===== config.mk =====
export PLATFORM = asap7
export DESIGN_NAME = uart_rx_fifo
export DESIGN_NICKNAME = d
export VERILOG_FILES = /design/src/rtl/uart_rx_fifo.sv
export SDC_FILE = /design/constraint.sdc
export NUM_CORES = 1
export LEC_CHECK = 0
export ABC_CLOCK_PERIOD_IN_PS = 772
export BUFFER_PORTS_ARGS = -buffer_cell BUFx4_ASAP7_75t_R
export CAP_MARGIN = 30
export CORE_MARGIN = 1.2
export CORE_UTILIZATION = 25
export CORNER = TC
export CTS_BUF_LIST = BUFx16f_ASAP7_75t_R
export DETAILED_ROUTE_END_ITERATION = 10
export MAX_ROUTING_LAYER = M5
export PLACE_DENSITY = 0.5
export SLEW_MARGIN = 10
export SYNTH_ARGS = -nofsm -noshare
export SYNTH_HDL_FRONTEND = slang
export SYNTH_SLANG_ARGS = --single-unit

===== constraint.sdc =====
# times in ps, capacitances in fF
create_clock -name clk -period 772 [get_ports clk]
set_input_delay 154.4 -clock clk [delete_from_list [all_inputs] [get_ports clk]]
set_output_delay 154.4 -clock clk [all_outputs]
set_load 3 [all_outputs]

===== src/rtl/uart_rx_fifo.sv =====
// uart_rx_fifo: oversampling UART receiver running on the system clock with a
// tick-enable baud generator, 2-of-3 majority sampling, optional parity and an output FIFO.
module uart_rx_fifo #(
    parameter int CLK_DIV    = 651,
    parameter int OVS        = 16,
    parameter int DATA_BITS  = 8,
    parameter int PARITY     = 0,
    parameter int FIFO_DEPTH = 4,
    localparam int AW        = $clog2(FIFO_DEPTH)
) (
    input  logic                 clk,
    input  logic                 rstn,
    input  logic                 rxd,
    output logic [DATA_BITS-1:0] dout,
    output logic                 dvalid,
    input  logic                 dready,
    output logic [AW:0]          level,
    output logic                 frame_err,
    output logic                 parity_err,
    output logic                 overrun
);
    localparam int CW = $clog2(CLK_DIV);
    localparam int OW = $clog2(OVS);
    localparam int BW = $clog2(DATA_BITS);

    typedef enum logic [2:0] {IDLE, START, DATA, PAR, STOP} state_t;

    state_t               state;
    logic                 sync1;
    logic                 rxs;
    logic                 prev;
    logic                 tick;
    logic [CW-1:0]        div_cnt;
    logic [OW-1:0]        os;
    logic [BW-1:0]        bidx;
    logic [2:0]           smp;
    logic [DATA_BITS-1:0] shreg;
    logic                 perr;
    logic                 os_last;
    logic                 maj3;
    logic                 maj_stop;
    logic                 stop_now;
    logic                 push;
    logic                 pop;
    logic                 full;
    logic                 wr;
    logic [DATA_BITS-1:0] mem [FIFO_DEPTH];
    logic [AW-1:0]        wptr;
    logic [AW-1:0]        rptr;

    always_ff @(posedge clk or negedge rstn) begin
        if (!rstn) begin
            sync1 <= 1'b1;
            rxs   <= 1'b1;
        end else begin
            sync1 <= rxd;
            rxs   <= sync1;
        end
    end

    always_ff @(posedge clk or negedge rstn) begin
        if (!rstn)
            div_cnt <= '0;
        else if (tick)
            div_cnt <= '0;
        else
            div_cnt <= div_cnt + 1'b1;
    end

    always_comb begin
        tick     = (div_cnt == CW'(CLK_DIV - 1));
        os_last  = (os == OW'(OVS - 1));
        maj3     = (smp[0] & smp[1]) | (smp[0] & smp[2]) | (smp[1] & smp[2]);
        // Stop is decided on the third-sample tick itself, so the live rxs stands in for smp[2].
        maj_stop = (smp[0] & smp[1]) | (smp[0] & rxs) | (smp[1] & rxs);
        stop_now = tick && (state == STOP) && (os == OW'(OVS / 2 + 1));
        push     = stop_now && maj_stop;
        pop      = dvalid && dready;
        full     = (level == (AW + 1)'(FIFO_DEPTH));
        wr       = push && (!full || pop);
        dvalid   = (level != '0);
        dout     = mem[rptr];
    end

    always_ff @(posedge clk or negedge rstn) begin
        if (!rstn) begin
            state      <= IDLE;
            os         <= '0;
            prev       <= 1'b1;
            smp        <= '1;
            bidx       <= '0;
            shreg      <= '0;
            perr       <= 1'b0;
            frame_err  <= 1'b0;
            parity_err <= 1'b0;
        end else begin
            frame_err  <= 1'b0;
            parity_err <= 1'b0;
            if (tick) begin
                prev <= rxs;
                if (os == OW'(OVS / 2 - 1)) smp[0] <= rxs;
                if (os == OW'(OVS / 2))     smp[1] <= rxs;
                if (os == OW'(OVS / 2 + 1)) smp[2] <= rxs;
                case (state)
                    IDLE: begin
                        if (prev && !rxs) begin
                            os    <= '0;
                            state <= START;
                        end
                    end
                    START: begin
                        if (os_last) begin
                            os <= '0;
                            if (maj3) begin
                                state <= IDLE;
                            end else begin
                                state <= DATA;
                                bidx  <= '0;
                                perr  <= 1'b0;
                            end
                        end else begin
                            os <= os + 1'b1;
                        end
                    end
                    DATA: begin
                        if (os_last) begin
                            os          <= '0;
                            shreg[bidx] <= maj3;
                            if (bidx == BW'(DATA_BITS - 1))
                                state <= (PARITY != 0) ? PAR : STOP;
                            else
                                bidx <= bidx + 1'b1;
                        end else begin
                            os <= os + 1'b1;
                        end
                    end
                    PAR: begin
                        if (os_last) begin
                            os    <= '0;
                            perr  <= (^shreg) ^ maj3 ^ (PARITY == 1);
                            state <= STOP;
                        end else begin
                            os <= os + 1'b1;
                        end
                    end
                    STOP: begin
                        if (os == OW'(OVS / 2 + 1)) begin
                            os    <= '0;
                            state <= IDLE;
                            if (maj_stop)
                                parity_err <= perr;
                            else
                                frame_err <= 1'b1;
                        end else begin
                            os <= os + 1'b1;
                        end
                    end
                    default: state <= IDLE;
                endcase
            end
        end
    end

    always_ff @(posedge clk or negedge rstn) begin
        if (!rstn) begin
            for (int unsigned i = 0; i < FIFO_DEPTH; i++) mem[i] <= '0;
            wptr    <= '0;
            rptr    <= '0;
            level   <= '0;
            overrun <= 1'b0;
        end else begin
            overrun <= push && full && !pop;
            if (wr) begin
                mem[wptr] <= shreg;
                wptr      <= wptr + 1'b1;
            end
            if (pop) rptr <= rptr + 1'b1;
            level <= level + {{AW{1'b0}}, wr} - {{AW{1'b0}}, pop};
        end
    end

endmodule


==> results.sh, run 1 <==
export IMPL_floorplan_die_height_um=18.42
export IMPL_ir_drop_v=0.001909
export IMPL_min_delay_path_class="flop to flop"
export IMPL_xor_and_xnor_fraction_of_the_mapped_netlist_area=0.04497
export IMPL_postCtsHoldBufs=0
export IMPL_switching_power_uw=96.42
export IMPL_detailedPlace_worstSlack_ps=322.7
export IMPL_synth_async_sr_flop_share=1.000
export IMPL_setup_tns_ps=0
export IMPL_grt_start_max_net_pins=54
export IMPL_gr_overflow_total=0
export IMPL_post_drt_wl_per_cell_um=1.993
export IMPL_cp_buffers_inverters=2
export IMPL_clkPwrFrac=0.453
export IMPL_buffer_ports_inserted=18
export IMPL_flop_and_latch_count_out_of_synthesis=77
export IMPL_critical_path_capture_point_type="primary output"
export IMPL_placement_rows=58
export IMPL_detail_route_wirelength_mm=1.345
export IMPL_root_buffer="BUFx16f"
export IMPL_vias=4569
export IMPL_path_class="flop to primary output"
export IMPL_drt_pre_antenna_iters=4
export IMPL_detailroute_wirelength_m3_um=655
export IMPL_crit_path_cell_trace="INVx1 -> OA211x2 -> AO21x1 -> BUFx4"
export IMPL_final_hold_violation_count=0
export IMPL_grt_util_all_layers=0.06303
export IMPL_grt_first_pass_wirelength_mm=2.139
export IMPL_cp_data_required_time_ps=618
export IMPL_final_ant_viol_nets=0
export IMPL_fin_nets=559
export IMPL_nFillCells=1139
export IMPL_ys_seq_area_frac=0.4547
export IMPL_hold_path_depth=1
export IMPL_cts_setup_buffers=0
export IMPL_seqPwrFrac=0.290
export IMPL_critical_path_max_stage_delay_ps=86
export IMPL_post_synth_num_cell_types=33
export IMPL_htreeDepth=3
export IMPL_syn_cell_area_um2=64.20
export IMPL_cts_resized=0
export IMPL_clock_path_buffers=2
export IMPL_critPathMaxFanout=10
export IMPL_critical_path_arrival_ps=298
export IMPL_status="finished clean"
export IMPL_route_top_layer_used="M5"
export IMPL_critical_path_top_delay_family="flip-flops"
export IMPL_drt_vias_per_instance=6.769
export IMPL_grt_pass1_vias=4157
export IMPL_wl_m2_um=580
export IMPL_synthesis_yosys_warnings=1
export IMPL_antennaDiodeCount=0
export IMPL_core_area_um2=249.5
export IMPL_final_min_period_over_clock_period=0.5859
export IMPL_area_growth_syn_to_layout_pct=16.92
export IMPL_combinationalPowerShare=0.257
export IMPL_syn_area_per_cell_um2=0.1384
export IMPL_cts_num_sinks=77
export IMPL_power_per_cell_area_nw_per_um2=3891
export IMPL_post_synth_and_or_nand_nor_area_fraction=0.2535
export IMPL_syn_inst=464
export IMPL_synth_largest_area_cell="DFFASRHQNx1"
export IMPL_critical_path_slowest_cell="DFFASRHQNx1"
export IMPL_tritoncts="done"
export IMPL_worst_setup_sp_type="flop"
export IMPL_clkTransAtPathRegs_ps=11
export IMPL_setup_viol=0
export IMPL_max_cap_violations=0
export IMPL_clock_latency_ps=48
export IMPL_pins_over_slew_limit=0
export IMPL_cts_inserted_buffers=9
export IMPL_die_w_um=18.42
export IMPL_timing_final_crit_period_ps=452.4
export IMPL_cell_internal_pwr_uw=195.6
export IMPL_worstRegToRegCells=8
export IMPL_synth_adder_area_share=0.005224
export IMPL_slew_headroom=0.4815
export IMPL_initial_core_util=0.2573
export IMPL_layout_drive_gt1_share=0.2540
export IMPL_timing_fmax_mhz=2211
export IMPL_largest_family_of_logic_cells_by_synthesized_area="simple AND/OR/NAND/NOR gates"
export IMPL_synth_area_leaders="DFFASRHQNx1 (45%), OA21x2 (7.5%), OR4x1 (7.0%), INVx1 (5.0%), AO21x1 (4.8%)"
export IMPL_m4_layer_wire_length_in_the_routed_design_um=91
export IMPL_dieArea_um2=339.4
export IMPL_final_ws_setup_ps=319.7
export IMPL_rsz_0062_raised_after_global_routing="no"
export IMPL_place_congestion=0.5681
export IMPL_worst_pin_slew_ps=165.9
export IMPL_synth_compound_area_share=0.1678
export IMPL_drt_first_iter_violations=118
export IMPL_io_pins=19
export IMPL_ys_dominant_reg_cell="DFFASRHQNx1"
export IMPL_power_leakage_uw=0.05858
export IMPL_post_dp_hpwl_um=929.5
export IMPL_multiInputGateArea_um2=30.27
export IMPL_timing_clock_skew_ps=4.646
export IMPL_cp_num_cells=4
export IMPL_route_detailed_drc=0
export IMPL_netSwitchingFraction=0.3301
export IMPL_synth_top_cell_area_share=0.4547
export IMPL_ff_latch_area_um2=29.19
[power by group through the flow]
stage	Clock (uW)	Sequential (uW)	Combinational, uW
finish	132	84.7	75.0
global route	139	85.1	79.2
CTS	135	91.1	66.5
detailed placement	0	92.5	66.3
global placement	0	92.2	65.8
floorplan	0	80.9	58.6
[cell families after synthesis]
family / after synthesis
flops: 77
other cells: 1
simple gates: 168
fa+ha+maj: 2
buf+inv: 93
compound gates: 105
xor+xnor: 18
[layout make-up]
type                       count  share of cell area
clock inverter                 7            0.005633
inverter                      74             0.04312
tie                           77             0.04487
timing repair buffer          22             0.03069
clock buffer                   9             0.03846
multi-input combinational    293              0.4033
sequential                    77              0.3889
tap                          116             0.04507
[metrics by stage]
step | util | power [uW] | area, um^2 | hold WS [ps] | std cells
floorplan | - | 139.5 | 67.52 | 46.63 | 540
global placement | 0.2864 | 157.9 | 71.46 | 47.66 | 657
detailed placement | 0.2864 | 158.8 | 71.46 | 48.37 | 657
CTS | 0.2997 | 292.2 | 74.77 | 48.26 | 673
global route | 0.3009 | 303.3 | 75.06 | 49.50 | 675
finish | 0.3009 | 292.1 | 75.06 | 47.67 | 675
[cell usage after synthesis, types with 6 or more instances]
cell type    instances
OA211x2              9
OAI21x1              6
NOR2x1              19
XNOR2x2             16
OR5x1                7
AO21x1              35
OR4x1               44
AND3x1              11
BUFx2               14
INVx1               74
OR2x2                7
AND4x1              12
NAND2x1             23
OR3x1               19
OA21x2              47
AND2x2              16
DFFASRHQNx1         77
[final timing paths]
path / startpoint / end / slack, ps
max: rptr[0] / dout[7] / 320
min: sync1 / rxs / 48
max reg2reg: state[2] / level[2] / 345
min reg2reg: sync1 / rxs / 48
max in group asynchronous: rstn / prev / 525
min in group asynchronous: rstn / mem[31] / 130
[metal layers]
metal,vias up,track usage
M7,-,-
M6,0,-
M5,0,0.009406
M4,24,0.01410
M3,215,0.09467
M2,2620,0.1180
M1,1710,-
[state kept, by name, summed over array words and instances (netlist names), 2 cells and up]
| signal | count |
|---|---|
| bidx | 3 |
| os | 4 |
| rptr | 2 |
| mem | 32 |
| state | 3 |
| level | 3 |
| shreg | 8 |
| div_cnt | 10 |
| wptr | 2 |
| smp | 3 |
[cells in the final DEF, fill, tap and decap left out, drive strengths merged, types with 9 or more instances in the layout]
cell type / count
INV: 81
TIEHI: 77
OR4: 45
AND4: 16
DFFASRHQN: 77
BUF: 31
NAND2: 23
OA211: 9
XNOR2: 16
AND3: 11
AND2: 16
AO21: 35
OR3: 19
NOR2: 19
OA21: 47
Note: power is estimated with default switching activity, not from simulation.
==> run 2: changes to the inputs <==
--- a/config.mk
+++ b/config.mk
@@ -5,7 +5,8 @@
 export SDC_FILE = /design/constraint.sdc
 export NUM_CORES = 1
 export LEC_CHECK = 0
-export ABC_CLOCK_PERIOD_IN_PS = 772
+export ABC_AREA = 1
+export ABC_CLOCK_PERIOD_IN_PS = 380
 export BUFFER_PORTS_ARGS = -buffer_cell BUFx4_ASAP7_75t_R
 export CAP_MARGIN = 30
 export CORE_MARGIN = 1.2
@@ -14,7 +15,7 @@
 export CTS_BUF_LIST = BUFx16f_ASAP7_75t_R
 export DETAILED_ROUTE_END_ITERATION = 10
 export MAX_ROUTING_LAYER = M5
-export PLACE_DENSITY = 0.5
+export PLACE_DENSITY = 0.52
 export SLEW_MARGIN = 10
 export SYNTH_ARGS = -nofsm -noshare
 export SYNTH_HDL_FRONTEND = slang
==> constraint.sdc (replaced) <==
# times in ps, capacitances in fF
create_clock -name clk -period 380 [get_ports clk]
set_input_delay 76 -clock clk [delete_from_list [all_inputs] [get_ports clk]]
set_output_delay 76 -clock clk [all_outputs]
set_load 3 [all_outputs]
==> results.sh, run 2 <==
export IMPL_area_growth_syn_to_layout_pct=17.57
export IMPL_gr_overflow_total=0
export IMPL_detailroute_wirelength_m3_um=601
export IMPL_grt_first_pass_wirelength_mm=1.971
export IMPL_layout_cells_most_common_list="DFFASRHQNx1 (77), TIEHIx1 (77), AO21x1 (51), INVx1 (43), NAND2x1 (37)"
export IMPL_placement_rows=59
export IMPL_drt_pre_antenna_iters=4
export IMPL_synth_area_leaders="DFFASRHQNx1 (44%), NAND2x2 (7.3%), AO21x1 (6.7%), NAND2x1 (4.9%), OR3x1 (4.7%)"
export IMPL_hold_path_depth=1
export IMPL_synthMostInstantiatedCell="DFFASRHQNx1"
export IMPL_max_cap_violations=0
export IMPL_timing_clock_skew_ps=4.784
export IMPL_postCtsHoldBufs=0
export IMPL_antennaDiodeCount=0
export IMPL_numPlacedInstances=660
export IMPL_syn_area_per_cell_um2=0.1464
export IMPL_synth_commonest_cells="DFFASRHQNx1 (77), AO21x1 (51), INVx1 (43), NAND2x1 (37), OR3x1 (36)"
export IMPL_critical_path_capture_point_type="flop"
export IMPL_initial_core_util=0.2569
export IMPL_grt_util_all_layers=0.05643
export IMPL_power_per_cell_area_nw_per_um2=8967
export IMPL_root_buffer="BUFx16f"
export IMPL_worst_pin_slew_ps=155.9
export IMPL_post_synth_and_or_nand_nor_area_fraction=0.2929
export IMPL_min_from="rxd"
export IMPL_groute_layer_m3_usage=0.08894
export IMPL_clock_latency_ps=49
export IMPL_critical_path_arrival_ps=376
export IMPL_detail_route_wirelength_mm=1.157
export IMPL_min_delay_path_class="input port to flop"
export IMPL_post_dp_hpwl_um=845.3
export IMPL_htreeDepth=3
export IMPL_syn_cell_area_um2=66.31
export IMPL_flop_and_latch_count_out_of_synthesis=77
export IMPL_setup_tns_ps=0
export IMPL_timing_hold_worst_endpoint="sync1"
export IMPL_dieArea_um2=349.2
export IMPL_drt_first_iter_violations=83
export IMPL_power_leakage_uw=0.06219
export IMPL_final_hold_violation_count=0
export IMPL_status="finished clean"
export IMPL_drt_vias_per_instance=6.130
export IMPL_tritoncts="done"
export IMPL_synth_top_cell_area_share=0.4402
export IMPL_fin_nets=558
export IMPL_grt_most_used_layer="M2"
export IMPL_post_drt_wl_per_cell_um=1.712
export IMPL_finish_cell_count_without_fillers=676
export IMPL_place_congestion=0.5508
export IMPL_cp_data_required_time_ps=409
export IMPL_post_synth_num_cell_types=34
export IMPL_synthesis_yosys_warnings=1
export IMPL_ir_drop_v=0.003556
export IMPL_synth_compound_area_share=0.1599
export IMPL_gr_usage_m4=0.01362
export IMPL_final_ant_viol_nets=0
export IMPL_rr_endpoint="mem[30]"
export IMPL_ys_seq_area_frac=0.4402
export IMPL_worstRegToRegCells=8
export IMPL_timing_final_crit_period_ps=347.4
export IMPL_path_class="flop to flop"
export IMPL_slew_headroom=0.5129
export IMPL_setup_reg_to_reg_worst_slack_ps=33
export IMPL_multiInputGateArea_um2=33.53
export IMPL_io_pins=19
export IMPL_largest_family_of_logic_cells_by_synthesized_area="simple AND/OR/NAND/NOR gates"
export IMPL_wl_m2_um=471
export IMPL_syn_inst=453
export IMPL_clkTransAtPathRegs_ps=12
export IMPL_buffer_ports_inserted=18
export IMPL_cts_num_sinks=77
export IMPL_m4_layer_wire_length_in_the_routed_design_um=59
export IMPL_grt_start_max_net_pins=61
export IMPL_vias=4144
export IMPL_top_register="mem"
export IMPL_nFillCells=1147
export IMPL_cts_resized=0
export IMPL_grt_util_m2=0.09592
export IMPL_setup_viol=0
export IMPL_clock_path_buffers=2
export IMPL_r2r_start="div_cnt[8]"
export IMPL_critPathMaxFanout=34
export IMPL_rsz_0062_raised_after_global_routing="no"
export IMPL_final_min_period_over_clock_period=0.9141
export IMPL_die_w_um=18.69
export IMPL_detailedPlace_worstSlack_ps=39.67
export IMPL_synth_largest_area_cell="DFFASRHQNx1"
export IMPL_biggestRegsByFlops="mem (32), div_cnt (10), shreg (8)"
export IMPL_floorplan_die_height_um=18.69
export IMPL_synth_adder_area_share=0.007036
export IMPL_pins_over_slew_limit=0
export IMPL_timing_fmax_mhz=2879
export IMPL_route_detailed_drc=0
export IMPL_cts_setup_buffers=0
export IMPL_xor_and_xnor_fraction_of_the_mapped_netlist_area=0.04595
export IMPL_grt_pass1_vias=4072
export IMPL_worst_setup_sp_type="flop"
export IMPL_final_ws_setup_ps=32.63
export IMPL_largest_register_ff_count=32
export IMPL_layout_drive_gt1_share=0.2849
export IMPL_cts_inserted_buffers=9
export IMPL_ys_dominant_reg_cell="DFFASRHQNx1"
export IMPL_ff_latch_area_um2=29.19
export IMPL_core_area_um2=258.1
export IMPL_synth_async_sr_flop_share=1.000
-- run 2: cell count changes after synthesis, sizes merged, moves of 15 or more --
cell,previous run,this run
AND4,16,1
AO21,35,79
INV,74,54
NAND2,23,70
OA21,47,7
OR3,19,37
OR4,45,3
XNOR2,16,1
XOR2,2,18
-- run 2: cell type report --
class | instances | share of cell area
Clock buffer | 9 | 0.03703
Clock inverter | 7 | 0.009164
Timing Repair Buffer | 22 | 0.02805
Tap cell | 118 | 0.04414
Multi-Input combinational cell | 312 | 0.4301
Inverter | 54 | 0.03385
Tie cell | 77 | 0.04320
Sequential cell | 77 | 0.3744
-- run 2: critical path, cell delays in order (launching register included) --
cell         delay, ps
DFFASRHQNx1         82
NAND2x2             30
INVx3               12
NAND3x2             20
NOR3x2              25
NAND3x2             27
NOR2x2              51
AO21x2              51
NAND2x2             13
-- run 2: logic make-up after synthesis --
| logic type | Yosys count |
|---|---|
| buffers and inverters | 63 |
| DFF | 77 |
| AOI/OAI and AO/OA | 108 |
| adders and majority gates | 3 |
| and+or+nand+nor | 182 |
| other | 1 |
| xor gates and xnor gates | 19 |
-- run 2: per-layer routing --
metal / share of wire / vias to the layer above
M3: 0.52 / 126
M7: 0 / -
M6: 0 / 0
M1: - / 1601
M5: 0.021 / 0
M2: 0.41 / 2393
M4: 0.051 / 24
-- run 2: worst max path at each step --
stage	cells past startpoint	slack, ps	start	end
after floorplan	9	68	div_cnt[8]	level[1]
after global placement	8	42	div_cnt[8]	mem[20]
after detailed placement	8	40	div_cnt[8]	mem[23]
after CTS	5	32	rptr[1]	dout[7]
after global routing	8	15	div_cnt[8]	mem[31]
final	8	33	div_cnt[8]	mem[30]
-- run 2: where the power goes --
part / switching (uW) / total, uW / leakage [uW] / internal, uW
clock network: 119 / 293 / 0.00550 / 174
logic: 110 / 209 / 0.0432 / 98.3
registers: 8.38 / 198 / 0.0135 / 189
total: 238 / 699 / 0.0622 / 461
-- run 2: per-stage QoR --
stage	cell area [um^2]	util	hold slack (ps)	total power, uW
final	77.96	0.3021	35.32	699.1
after global routing	77.96	0.3021	32.52	722.1
after CTS	77.96	0.3021	31.75	705.5
after detailed placement	74.36	0.2881	47.14	413.4
after global placement	74.36	0.2881	47.34	411.6
after floorplan	69.63	-	46.63	354.6
==> run 3: changes to the inputs <==
--- a/config.mk
+++ b/config.mk
@@ -14,6 +14,7 @@
 export CORNER = TC
 export CTS_BUF_LIST = BUFx16f_ASAP7_75t_R
 export DETAILED_ROUTE_END_ITERATION = 10
+export GPL_TIMING_DRIVEN = 0
 export MAX_ROUTING_LAYER = M5
 export PLACE_DENSITY = 0.52
 export SLEW_MARGIN = 10
==> results.sh, run 3 (synthesized netlist as in run 2, its figures left out) <==
export IMPL_status="finished clean"
export IMPL_final_hold_violation_count=0
export IMPL_critical_path_capture_point_type="primary output"
export IMPL_worst_setup_sp_type="flop"
export IMPL_core_area_um2=258.1
export IMPL_biggestRegsByFlops="mem (32), div_cnt (10), shreg (8)"
export IMPL_power_per_cell_area_nw_per_um2=8770
export IMPL_worst_pin_slew_ps=202.0
export IMPL_setup_tns_ps=0
export IMPL_rsz_0062_raised_after_global_routing="no"
export IMPL_io_pins=19
export IMPL_setup_reg_to_reg_worst_slack_ps=52
export IMPL_pins_over_slew_limit=0
export IMPL_setup_viol=0
export IMPL_grt_start_max_net_pins=78
export IMPL_slew_headroom=0.3688
export IMPL_ir_drop_v=0.004632
export IMPL_antennaDiodeCount=0
export IMPL_cp_data_required_time_ps=304
export IMPL_path_class="flop to primary output"
export IMPL_floorplan_die_height_um=18.69
export IMPL_post_drt_wl_per_cell_um=1.729
export IMPL_clock_path_buffers=2
export IMPL_grt_pass1_vias=3938
export IMPL_vias=4053
export IMPL_grt_first_pass_wirelength_mm=1.965
export IMPL_gr_overflow_total=0
export IMPL_timing_hold_worst_endpoint="sync1"
export IMPL_hold_path_depth=1
export IMPL_r2r_start="div_cnt[8]"
export IMPL_min_from="rxd"
export IMPL_final_min_period_over_clock_period=0.9312
export IMPL_grt_util_all_layers=0.05731
export IMPL_critical_path_arrival_ps=278
export IMPL_final_ws_setup_ps=26.16
export IMPL_place_congestion=0.5507
export IMPL_worstRegToRegCells=9
export IMPL_fin_nets=564
export IMPL_detailroute_wirelength_m3_um=611
export IMPL_power_leakage_uw=0.06344
export IMPL_clock_latency_ps=50
export IMPL_post_route_core_utilization=0.3039
export IMPL_dieArea_um2=349.2
export IMPL_cp_startpoint="rptr[0]"
export IMPL_drt_first_iter_violations=47
export IMPL_wl_m2_um=487
export IMPL_drt_vias_per_instance=5.943
export IMPL_die_w_um=18.69
export IMPL_layout_drive_gt1_share=0.2926
export IMPL_top_register="mem"
export IMPL_timing_fmax_mhz=2826
export IMPL_initial_core_util=0.2569
export IMPL_final_cell_area_um2=78.43
export IMPL_timing_final_crit_period_ps=353.8
export IMPL_max_cap_violations=0
export IMPL_area_growth_syn_to_layout_pct=18.27
export IMPL_post_dp_hpwl_um=879
export IMPL_route_detailed_drc=0
export IMPL_cts_inserted_buffers=9
export IMPL_largest_register_ff_count=32
export IMPL_min_delay_path_class="input port to flop"
export IMPL_m4_layer_wire_length_in_the_routed_design_um=56
export IMPL_timing_clock_skew_ps=6.016
export IMPL_cts_num_sinks=77
export IMPL_layout_cells_most_common_list="DFFASRHQNx1 (77), TIEHIx1 (77), AO21x1 (51), INVx1 (43), NAND2x1 (37)"
export IMPL_nFillCells=1172
export IMPL_final_ant_viol_nets=0
export IMPL_htreeDepth=3
export IMPL_tritoncts="done"
export IMPL_critPathMaxFanout=10
export IMPL_detail_route_wirelength_mm=1.179
export IMPL_place_area_um2=74.91
export IMPL_detailedPlace_worstSlack_ps=39.04
export IMPL_root_buffer="BUFx16f"
export IMPL_total_power_draw_uw=687.8
export IMPL_buffer_ports_inserted=18
export IMPL_rr_endpoint="level[1]"
export IMPL_placement_rows=59
export IMPL_clkTransAtPathRegs_ps=12
export IMPL_drt_pre_antenna_iters=2
## run 3: changes by cell type in the layout (fill, tap and decap cells not counted), sizes merged
| cell | previous run | this run |
|---|---|---|
| BUF | 31 | 37 |
## run 3: how the worst max path moves through the flow
stage / end / slack [ps]
final: dout[4] / 26
after global routing: dout[6] / 14
after CTS: dout[6] / 22
after detailed placement: dout[6] / 39
after global placement: dout[6] / 39
after floorplan: level[1] / 68
## run 3: timing repair
| item | CTS | global route |
|---|---|---|
| endpoints found under the setup margin | 1 | 0 |
| hold buffers | 0 | 0 |
| setup buffers | 1 | 0 |
| hold endpoints to repair | 0 | 0 |
| resized for setup | 1 | 0 |
## run 3: per-layer routing
metal,global-route usage,share of wire
M6,-,0
M3,0.08954,0.52
M2,0.09686,0.41
M5,0.01071,0.020
M7,-,0
M4,0.01733,0.047
## run 3: layout make-up
cell class,instances,area (um^2),area share
Clock inverter,7,0.5249,0.006693
Tap cell,118,3.441,0.04387
Buffer,9,0.9040,0.01153
Clock buffer,9,2.887,0.03681
Sequential cell,77,29.19,0.3722
Multi-Input combinational cell,312,33.53,0.4276
Tie cell,77,3.368,0.04294
Inverter,54,2.654,0.03384
Timing Repair Buffer,19,1.925,0.02454
## run 3: report_power, final
part / internal (uW) / switching (uW) / total (uW)
clock: 169 / 109 / 278
combinational: 100 / 111 / 211
sequential: 190 / 8.94 / 199
total: 459 / 229 / 688
## run 3: per-stage QoR
step           hold slack (ps)  std cells
5_1_grt                  34.46        682
6_report                 35.85        682
3_3_place_gp             48.14        665
4_1_cts                  33.47        682
2_1_floorplan            46.63        529
3_5_place_dp             47.59        665
## run 3: critical path, stage by stage (launching register included)
cell	delay (ps)
DFFASRHQNx1	52
BUFx2	32
INVx1	40
AO21x1	32
AO21x1	26
NAND2x1	14
BUFx4	27
